$ cat config.mk
export PLATFORM = asap7
export DESIGN_NAME = arm_boot_loader
export DESIGN_NICKNAME = d
export VERILOG_FILES = /design/src/rtl/arm_boot_loader.sv
export SDC_FILE = /design/constraint.sdc
export NUM_CORES = 1
export LEC_CHECK = 0
export BUFFER_PORTS_ARGS = -buffer_cell BUFx4_ASAP7_75t_R
export CORE_MARGIN = 2
export CORE_UTILIZATION = 57
export CORNER = TC
export DETAILED_ROUTE_END_ITERATION = 8
export GPL_ROUTABILITY_DRIVEN = 0
export PLACE_DENSITY = 0.93
export SETUP_SLACK_MARGIN = 15.0
export SYNTH_ARGS = -nofsm -noshare
export SYNTH_HDL_FRONTEND = slang
export SYNTH_SLANG_ARGS = --single-unit
$ cat constraint.sdc
# times in ps, capacitances in fF
create_clock -name i_CLK -period 696 [get_ports i_CLK]
set_input_delay 104.4 -clock i_CLK [delete_from_list [all_inputs] [get_ports i_CLK]]
set_output_delay 104.4 -clock i_CLK [all_outputs]
set_load 2 [all_outputs]
$ cat src/rtl/arm_boot_loader.sv
// arm_boot_loader: boot-time image loader and memory-port multiplexer.
// After reset the loader owns the memory port and holds the CPU in reset.
// It receives a byte stream: a 4-byte little-endian word count N, then N
// little-endian words, then one XOR checksum byte. The loader writes each
// word from BaseAddress upward. When the checksum matches, it hands the
// memory port to the CPU and releases the CPU reset.
module arm_boot_loader #(
  parameter int                   BusWidth    = 32,
  parameter logic [BusWidth-1:0]  BaseAddress = '0,
  parameter int                   MaxWords    = 1024
) (
  input  logic                i_CLK,
  input  logic                i_NRESET,
  input  logic [7:0]          i_RxData,
  input  logic                i_RxValid,
  output logic                o_RxReady,
  input  logic                i_Reload,
  input  logic                i_CPU_MemWrite,
  input  logic [BusWidth-1:0] i_CPU_Address,
  input  logic [BusWidth-1:0] i_CPU_WriteData,
  output logic [BusWidth-1:0] o_CPU_ReadData,
  output logic                o_CPU_NRESET,
  output logic                o_MemWrite,
  output logic [BusWidth-1:0] o_Address,
  output logic [BusWidth-1:0] o_WriteData,
  input  logic [BusWidth-1:0] i_ReadData,
  output logic                o_Busy,
  output logic                o_Done,
  output logic                o_Error
);

  localparam int          W         = BusWidth / 8;
  localparam int          IDX_W     = $clog2(MaxWords + 1);
  localparam int          MAXB      = (W > 4) ? W : 4;
  localparam int          BCNT_W    = (MAXB > 1) ? $clog2(MAXB) : 1;
  localparam logic [31:0] MAX_WORDS = 32'(MaxWords);

  typedef enum logic [2:0] {
    S_COUNT,
    S_DATA,
    S_WRITE,
    S_CHECK,
    S_RUN,
    S_ERROR
  } state_t;

  state_t              state_q, state_d;
  logic [BCNT_W-1:0]   bcnt_q, bcnt_d;
  logic [IDX_W-1:0]    index_q, index_d;
  logic [BusWidth-1:0] word_q, word_d;
  logic [7:0]          xsum_q, xsum_d;
  logic [31:0]         count_q, count_d;
  logic                cpu_nrst_q, cpu_nrst_d;

  logic                  rx_ready;
  logic                  rx_fire;
  logic [BusWidth+7:0]   word_cat;
  logic [BusWidth-1:0]   loader_addr;

  // Accepting a byte only in the states that consume stream data.
  assign rx_ready = (state_q == S_COUNT) || (state_q == S_DATA) || (state_q == S_CHECK);
  assign rx_fire  = i_RxValid & rx_ready;

  // Each new byte enters at the top of the word. After W bytes, the first byte is the LSB.
  assign word_cat = {i_RxData, word_q};

  // The loader's write address follows the current word index.
  assign loader_addr = BaseAddress + (BusWidth'(index_q) * BusWidth'(W));

  // Next-state logic: stream parsing, word assembly, checksum and reload.
  always_comb begin
    state_d = state_q;
    bcnt_d  = bcnt_q;
    index_d = index_q;
    word_d  = word_q;
    xsum_d  = xsum_q;
    count_d = count_q;

    case (state_q)
      S_COUNT: begin
        if (rx_fire) begin
          xsum_d  = xsum_q ^ i_RxData;
          count_d = {i_RxData, count_q[31:8]};
          if (bcnt_q == BCNT_W'(3)) begin
            bcnt_d = '0;
            if (count_d > MAX_WORDS) begin
              state_d = S_ERROR;
            end else if (count_d == 32'd0) begin
              state_d = S_CHECK;
            end else begin
              state_d = S_DATA;
            end
          end else begin
            bcnt_d = bcnt_q + 1'b1;
          end
        end
      end

      S_DATA: begin
        if (rx_fire) begin
          xsum_d = xsum_q ^ i_RxData;
          word_d = word_cat[BusWidth+7:8];
          if (bcnt_q == BCNT_W'(W - 1)) begin
            bcnt_d  = '0;
            state_d = S_WRITE;
          end else begin
            bcnt_d = bcnt_q + 1'b1;
          end
        end
      end

      S_WRITE: begin
        index_d = index_q + 1'b1;
        if (32'(index_d) < count_q) begin
          state_d = S_DATA;
        end else begin
          state_d = S_CHECK;
        end
      end

      S_CHECK: begin
        if (rx_fire) begin
          state_d = (i_RxData == xsum_q) ? S_RUN : S_ERROR;
        end
      end

      S_RUN, S_ERROR: begin
        if (i_Reload) begin
          state_d = S_COUNT;
          bcnt_d  = '0;
          index_d = '0;
          word_d  = '0;
          xsum_d  = '0;
          count_d = '0;
        end
      end

      default: begin
        state_d = S_COUNT;
      end
    endcase

    // The CPU reset is registered so that it changes on the same edge as the memory mux.
    cpu_nrst_d = (state_d == S_RUN);
  end

  // State register and loader datapath registers.
  always_ff @(posedge i_CLK or negedge i_NRESET) begin
    if (!i_NRESET) begin
      state_q    <= S_COUNT;
      bcnt_q     <= '0;
      index_q    <= '0;
      word_q     <= '0;
      xsum_q     <= '0;
      count_q    <= '0;
      cpu_nrst_q <= 1'b0;
    end else begin
      state_q    <= state_d;
      bcnt_q     <= bcnt_d;
      index_q    <= index_d;
      word_q     <= word_d;
      xsum_q     <= xsum_d;
      count_q    <= count_d;
      cpu_nrst_q <= cpu_nrst_d;
    end
  end

  // Memory port mux: the CPU passes straight through in RUN; otherwise the loader drives the port.
  always_comb begin
    o_MemWrite  = 1'b0;
    o_Address   = loader_addr;
    o_WriteData = word_q;
    if (state_q == S_RUN) begin
      o_MemWrite  = i_CPU_MemWrite;
      o_Address   = i_CPU_Address;
      o_WriteData = i_CPU_WriteData;
    end else if (state_q == S_WRITE) begin
      o_MemWrite = 1'b1;
    end
  end

  assign o_RxReady      = rx_ready;
  assign o_CPU_ReadData = i_ReadData;
  assign o_CPU_NRESET   = cpu_nrst_q;
  assign o_Busy         = (state_q == S_COUNT) || (state_q == S_DATA) ||
                          (state_q == S_WRITE) || (state_q == S_CHECK);
  assign o_Done         = (state_q == S_RUN);
  assign o_Error        = (state_q == S_ERROR);

endmodule

### Yosys cells after proc, flatten, opt, wreduce, memory -nomap -nowiden

Index checks and enable logic that the tools add are counted.

* register bits: 89
* output and inout port bits: 102

* muxes and demuxes: 29
* equality and inequality tests: 12
* bitwise gates (word level): 2
* $lt $le $gt $ge: 2
* add/sub/neg operators: 2
* reductions and logical operators: 16

Operators with widths (number)
* $mux W32: 5
* $pmux W32 S2: 2
* $gt A32 B11 Y1 const B: 1
* $logic_not A32 Y1: 1
* $lt A11 B32 Y1: 1
* $pmux W11 S2: 1
* $mux W3: 7
* $mux W8: 2
* $pmux W8 S2: 1
* $pmux W3 S5: 1
* $add A11 B1 Y11 const B: 1
* $mux W11: 1
* $mux W2: 5
* $eq A3 B3 Y1 const B: 3
* $reduce_and A3 Y1: 3
* $eq A8 B8 Y1: 1
* $reduce_bool A2 Y1: 4
* $xor A8 B8 Y8: 1
* $eq A3 B2 Y1 const B: 2
* $ne A2 B2 Y1 const B: 3
* $logic_or A1 B1 Y1: 4
* $pmux W2 S2: 1
* $reduce_or A2 Y1: 2
* $eq A3 B1 Y1 const B: 1
* other kinds (7): 9

### Longest topological paths before layout

Gate-level depths: netlist of run 1.

* depth after elaboration: 7
* gate-level depth with buffers: 9

### Worst setup path before layout of run 1

Ideal clock, no wire load.

* kind: reg-to-output
* start: reg state_q[2]
* end: out o_Address[22]
* arrival time: 275.3 ps
* required time: 591.6 ps
* buffers on the path: 3
* slack: 316.3 ps
* stages on the path, launching flop included: 7
* cells stage by stage: DFFASRHQNx1 -> BUFx2 -> OR3x1 -> INVx1 -> BUFx2 -> BUFx2 -> AND2x2

* longest elaborated chain between the ends: 2

RTL lines
* from (decl): RTL line 47 `state_t state_q, state_d;`
* from (signal assigned): RTL line 158 `state_q <= state_d;`
* $eq A3 B3 Y1
* via o_Done: RTL line 28 `output logic o_Done,`
* $mux W32: RTL line 173 `if (state_q == S_RUN) begin`
* to (decl): RTL line 24 `output logic [BusWidth-1:0] o_Address,`

The timed path passes the listed nets, and every way through them passes these cells.

### Final worst setup path of run 1

* start: reg state_q[1]
* end: out o_WriteData[29]

* longest elaborated chain between the ends: 2

RTL lines
* $eq A3 B3 Y1: RTL line 173
* $mux W32: RTL line 173
* to (decl): RTL line 25 `output logic [BusWidth-1:0] o_WriteData,`

No other way between the ends.

==> metrics.cfg, run 1 <==
[run_status]
status = completed

[sta]
report.final.slew_viol_count = 0
period_share_pct = 87.5
tightest_slew_ps = 251
finalSetupTns_ps = 0
hold_ws_ps = 55.9
slew_headroom_pct = 21.5
hold_violations = 0
fin_crit_ps = 609
timing.fmax_ghz = 1.64
rsz0062_at_grt = no
finClkSkew_ps = 4.23
setup_viol = 0

[flow_run]
drv_cap = 0

[pwr]
total_power_uw = 772
ir_worst_vdd_uv = 3560
cellLeakagePower_uw = 0.0794
power_density_mw_per_mm2 = 7840

[floorplanning]
dieArea_um2 = 252
coreArea_um2 = 137
initial_core_util_pct = 58.6
rows = 43
die_w_um = 15.9
io_pins = 211
die_h_um = 15.9

[clock_tree]
cts_setup_buffers = 0
ctsHoldBuffers = 0
clock_sinks = 89
h-tree-depth = 3
path_clk_slew_ps = 27
post_cts_resized = 0
cts_made_buffers = 9
cts_buffer_depth = 2
cts_root_buf = BUFx4
clock_latency_ps = 64
cts_tree = built

[grt]
grt_pass1_wl_um = 2940
grt_overflow = 0
grt_pass1_vias = 5609
gr-usage-all-layers_pct = 8.92
grt_max_degree = 90

[critical_path]
timing.rr.start = state_q[2]
r2r-end = count_q[6]
rrSetupSlack_ps = 169
critPathRequiredTime_ps = 592
startpoint_type = flip-flop
ff2ff_path_depth = 7
critPathMaxFanout = 79
worst-setup-path-type = flip-flop to primary output
critPathCaptureType = primary output
critPathArrivalTime_ps = 505

[synth]
postSynth.asyncResetShare_pct = 100
synth_cells = 599
ys_seq_area_share_pct = 41.9
syn_avg_cell_area_um2 = 0.134
synth.largest_area_cell = DFFASRHQNx1
synthTopCellsByArea = DFFASRHQNx1 (42%), AO21x1 (11%), BUFx2 (6.4%), OAI21x1 (5.2%), NOR2x1 (5.1%)
synth_ff_type = DFFASRHQNx1
synth_top_area_share_pct = 41.9
netlist-cell-type-count = 30
syn_area_um2 = 80.5
yosys_warnings = 1
ys_seq_elements = 89

[drt]
vias = 6245
wl_um = 1910
drt-pass1-iter-count = 4
drc = 0
via_per_inst = 7.22
ant_nets = 0
drtIter0Drc = 229
routedWlPerCell_um = 2.21

[hold_path]
min_path_type = flip-flop to flip-flop
hold_path_depth = 1
holdCritStartpoint = count_q[1]
hold_end = count_q[1]

[cells_and_area]
diodes = 0
fin_util_pct = 71.7
drive_above_1_share_pct = 31.8
fillers = 645
nNetsFinal = 883
syn_to_final_growth_pct = 22.4

[placement]
hpwlAfterDp_um = 1500
portBuffers = 146

## cell usage in the layout, fill, tap and decap left out, types with 5 or more instances in the layout
| cell | instances |
|---|---|
| AO32x1 | 7 |
| DFFASRHQNx1 | 89 |
| OAI21x1 | 36 |
| AND2x2 | 37 |
| AND3x1 | 33 |
| AND4x1 | 6 |
| OR2x2 | 9 |
| TIEHIx1 | 89 |
| NAND2x1 | 6 |
| XNOR2x2 | 16 |
| AO21x1 | 97 |
| BUFx4 | 155 |
| OR3x1 | 31 |
| AND5x1 | 5 |
| OA21x2 | 12 |
| OAI22x1 | 24 |
| NOR2x1 | 47 |
| INVx1 | 44 |
| OA211x2 | 5 |
## metal layers
| layer | GRT usage [%] | vias up | wire [um] |
|---|---|---|---|
| M4 | 2.80 | 132 | 267 |
| M1 | - | 2297 | - |
| M2 | 20.6 | 3286 | 651 |
| M6 | 0.123 | 0 | 1 |
| M7 | 0 | - | 0 |
| M5 | 3.05 | 10 | 110 |
| M3 | 17.2 | 520 | 881 |
## area by class of cell
| cell class | instances | area [um2] | area share, % |
|---|---|---|---|
| multi-input cells | 391 | 39.3 | 39.9 |
| repair buffers | 149 | 15.3 | 15.5 |
| flip-flops and latches | 89 | 33.7 | 34.3 |
| clock inverters | 5 | 0.452 | 0.459 |
| well taps | 86 | 2.51 | 2.55 |
| inverters | 45 | 1.98 | 2.01 |
| tie cells | 89 | 3.89 | 3.95 |
| clock buffers | 11 | 1.30 | 1.32 |
## power by group
group          total [uW]  internal [uW]  leakage (uW)  switching [uW]
registers             261            195        0.0139            65.5
clock network        90.8           37.9       0.00216            52.9
logic                 420            214        0.0634             205
total                 772            448        0.0794             324
## synthesized netlist by cell type (7+ instances only)
| cell | count |
|---|---|
| DFFASRHQNx1 | 89 |
| XNOR2x2 | 16 |
| NOR2x1 | 47 |
| AO32x1 | 7 |
| OA21x2 | 12 |
| OAI21x1 | 36 |
| INVx1 | 45 |
| OAI22x1 | 24 |
| OR3x1 | 31 |
| AND3x1 | 33 |
| OR2x2 | 9 |
| BUFx2 | 71 |
| AND2x2 | 37 |
| AO21x1 | 97 |
## sequential cells by signal, summed over array words and instances (netlist names)
name,count
index_q,11
bcnt_q,2
state_q,3
xsum_q,8
count_q,32
word_q,32
o_CPU_NRESET,1
## critical path: stages, from the launching register on
cell and delay, ps:
DFFASRHQNx1 95, INVx1 36, OR3x1 72, INVx2 57, BUFx10 48, NOR2x1 28
AO21x1 26, BUFx4 28
## cells by family after synthesis
group | count (synthesis) | share of synthesized area [%]
and+or+nand+nor | 184 | 20.6
buffers and inverters | 118 | 9.17
AOI/OAI and AO/OA | 189 | 24.7
adders and majority gates | 1 | 0.163
DFF | 89 | 41.9
xor gates and xnor gates | 17 | 3.39
other | 1 | 0.0543
## metrics by stage
step | cell area, um2 | instances | setup WS (ps)
floorplan | 84.3 | 687 | 316
global placement | 96.7 | 849 | 197
detailed placement | 96.7 | 849 | 190
CTS | 98.5 | 865 | 119
global route | 98.5 | 865 | 84.9
finish | 98.5 | 865 | 87.1
## worst max path at each step
stage / startpoint / end / slack [ps] / cells past startpoint
floorplan: state_q[2] / o_Address[22] / 316 / 6
global placement: state_q[2] / count_q[23] / 197 / 7
detailed placement: state_q[2] / count_q[6] / 190 / 7
CTS: state_q[1] / o_WriteData[29] / 119 / 7
global route: state_q[1] / o_WriteData[31] / 85 / 7
finish: state_q[1] / o_WriteData[29] / 87 / 7
Note: power is estimated with default switching activity, not from simulation.
==> run 2: changes to the inputs <==
CORE_UTILIZATION = 27   (was 57)
PLACE_DENSITY = 0.53   (was 0.93)
==> run 2 against run 1 <==
Sequential power hardly changed; setup slack better by 11 ps; design area is 1.1% higher; cell count is 4.6% higher; global-route usage is 3.3 points lower; register-to-register slack better by 10 ps; core utilization is 38 points lower; hold slack better by 0.83 ps; largest power group unchanged.
==> metrics.cfg, run 2 (synthesized netlist as in run 1, its figures left out) <==
[sta]
timing.fmax_ghz = 1.67  ; was 1.64 GHz
finalSetupTns_ps = 0  ; unchanged
worst_slack_ps = 98.5  ; was 87.1 ps
slew_headroom_pct = 16.6  ; was 21.5%
setup_viol = 0  ; unchanged
finClkSkew_ps = 4.82  ; was 4.23 ps
rsz0062_at_grt = no  ; unchanged
hold_violations = 0  ; unchanged
period_share_pct = 85.9  ; was 87.5%
report.final.slew_viol_count = 0  ; unchanged
fin_crit_ps = 598  ; was 609 ps
tightest_slew_ps = 267  ; was 251 ps

[placement]
hpwlAfterDp_um = 1620  ; was 1500 um
portBuffers = 146  ; unchanged
place_ws_ps = 168  ; was 190 ps
place_area_um2 = 97.9  ; was 96.7 um2
dp.cells = 890  ; was 849

[floorplanning]
rows = 63  ; was 43
initial_core_util_pct = 27.6  ; was 58.6%
die_w_um = 21.3  ; was 15.9 um
io_pins = 211  ; unchanged
die_h_um = 21.3  ; was 15.9 um
coreArea_um2 = 292  ; was 137 um2
dieArea_um2 = 452  ; was 252 um2

[drt]
ant_nets = 0  ; unchanged
drc = 0  ; unchanged
wl_um = 2140  ; was 1910 um
drtIter0Drc = 182  ; was 229
wl_m4_um = 210  ; was 267 um
vias = 6128  ; was 6,245
wl_m2_um = 893  ; was 651 um
drt-pass1-iter-count = 3  ; was 4
via_per_inst = 6.77  ; was 7.22
route.m3.wl_um = 898  ; was 881 um
routedWlPerCell_um = 2.36  ; was 2.21 um

[pwr]
p_sw_uw = 325  ; was 324 uW
intPower_uw = 445  ; was 448 uW
seqPwrFrac_pct = 33.9  ; was 33.8%
power_density_mw_per_mm2 = 7740  ; was 7840 mW/mm2
ir_worst_vdd_uv = 2170  ; was 3560 uV
clockPowerShare_pct = 11.5  ; was 11.8%
cellLeakagePower_uw = 0.0793  ; was 0.0794 uW
comb_power_share_pct = 54.6  ; was 54.4%
netSwitchingFraction_pct = 42.2  ; was 42.0%

[clock_tree]
ctsHoldBuffers = 0  ; unchanged
clock_latency_ps = 67  ; was 64 ps
cts_made_buffers = 9  ; unchanged
cts_buffer_depth = 2  ; unchanged
path_clk_slew_ps = 28  ; was 27 ps
cts_root_buf = BUFx4  ; unchanged
post_cts_resized = 0  ; unchanged
h-tree-depth = 3  ; unchanged
cts_tree = built  ; unchanged
clock_sinks = 89  ; unchanged
cts_setup_buffers = 0  ; unchanged

[critical_path]
critPathArrivalTime_ps = 493  ; was 505 ps
max_stage_delay_ps = 95  ; about the same
critPathMaxFanout = 35  ; was 79
path_cells = INVx1, OR3x1, INVx3, BUFx3, NOR2x1, AO21x1, BUFx4  ; was INVx1, OR3x1, INVx2, BUFx10, NOR2x1, AO21x1, BUFx4
critPathCaptureType = primary output  ; unchanged
startpoint_type = flip-flop  ; unchanged
critPathRequiredTime_ps = 592  ; about the same
cp_slowest_cell = DFFASRHQNx1  ; unchanged
worst-setup-path-type = flip-flop to primary output  ; unchanged

[flow_run]
drv_cap = 0  ; unchanged

[grt]
grt_pass1_wl_um = 3290  ; was 2940 um
grt_max_degree = 90  ; unchanged
gr-usage-all-layers_pct = 5.64  ; was 8.92%
grt_overflow = 0  ; unchanged
grt_pass1_vias = 5457  ; was 5,609

[cells_and_area]
final_area_um2 = 99.5  ; was 98.5 um2
reg_top3 = count_q (32), word_q (32), index_q (11)  ; unchanged
final_common_cell = BUFx4  ; unchanged
fillers = 1414  ; was 645
final_cell_mix = BUFx4 (155), AO21x1 (97), DFFASRHQNx1 (89), TIEHIx1 (89), NOR2x1 (47)  ; unchanged
regArea_um2 = 33.7  ; unchanged
drive_above_1_share_pct = 31.8  ; unchanged
nNetsFinal = 884  ; was 883
diodes = 0  ; unchanged
final_cell_count_no_fill = 905  ; was 865
multi_input_area_um2 = 39.3  ; unchanged
syn_to_final_growth_pct = 23.7  ; was 22.4%

[hold_path]
min_path_type = input port to async pin  ; was flip-flop to flip-flop

[run_status]
status = completed  ; unchanged

[run 2: final timing paths]
kind                                  from               to  slack [ps]  cells past startpoint
worst max-delay path            state_q[1]  o_WriteData[11]          98                      7
worst min-delay path              i_NRESET        word_q[4]          57                      1
worst max register to register  state_q[2]       count_q[4]         179                      7
worst min register to register  count_q[1]       count_q[1]          57                      1
max in group asynchronous         i_NRESET        bcnt_q[0]         559                      1
min in group i_CLK              count_q[1]       count_q[1]          57                      1
[run 2: metrics by stage]
stage	util, %	hold slack, ps	total power [uW]
after detailed placement	33.5	57.7	691
after CTS	34.1	56.6	778
final	34.1	56.7	770
after floorplan	-	54.8	576
after global placement	33.5	57.0	690
after global routing	34.1	57.7	805
[run 2: routing by layer]
metal	track usage (%)	part of all wire, %
M2	13.3	42
M3	9.70	42
M4	2.48	9.8
M5	2.03	5.6
M6	0.484	0.89
M7	0	0
[run 2: final cells by class]
class / instances / share of cell area (%)
tie cells: 89 / 3.91
flip-flops and latches: 89 / 33.9
clock inverters: 4 / 0.337
clock buffers: 11 / 1.27
inverters: 45 / 2.01
multi-input cells: 391 / 39.5
repair buffers: 150 / 15.4
well taps: 126 / 3.69
[run 2: power groups by stage]
stage               clock (uW)  sequential, uW  combinational, uW
floorplan                    0             249                326
global placement             0             265                425
detailed placement           0             265                426
CTS                       90.7             261                426
global route              95.3             266                444
finish                    88.5             261                421
[run 2: critical path: cells and delay by family, from the launching register on]
kind,cells,cell delay (ps)
buf+inv,4,200
flops,1,95
simple gates,2,97
compound gates,1,24
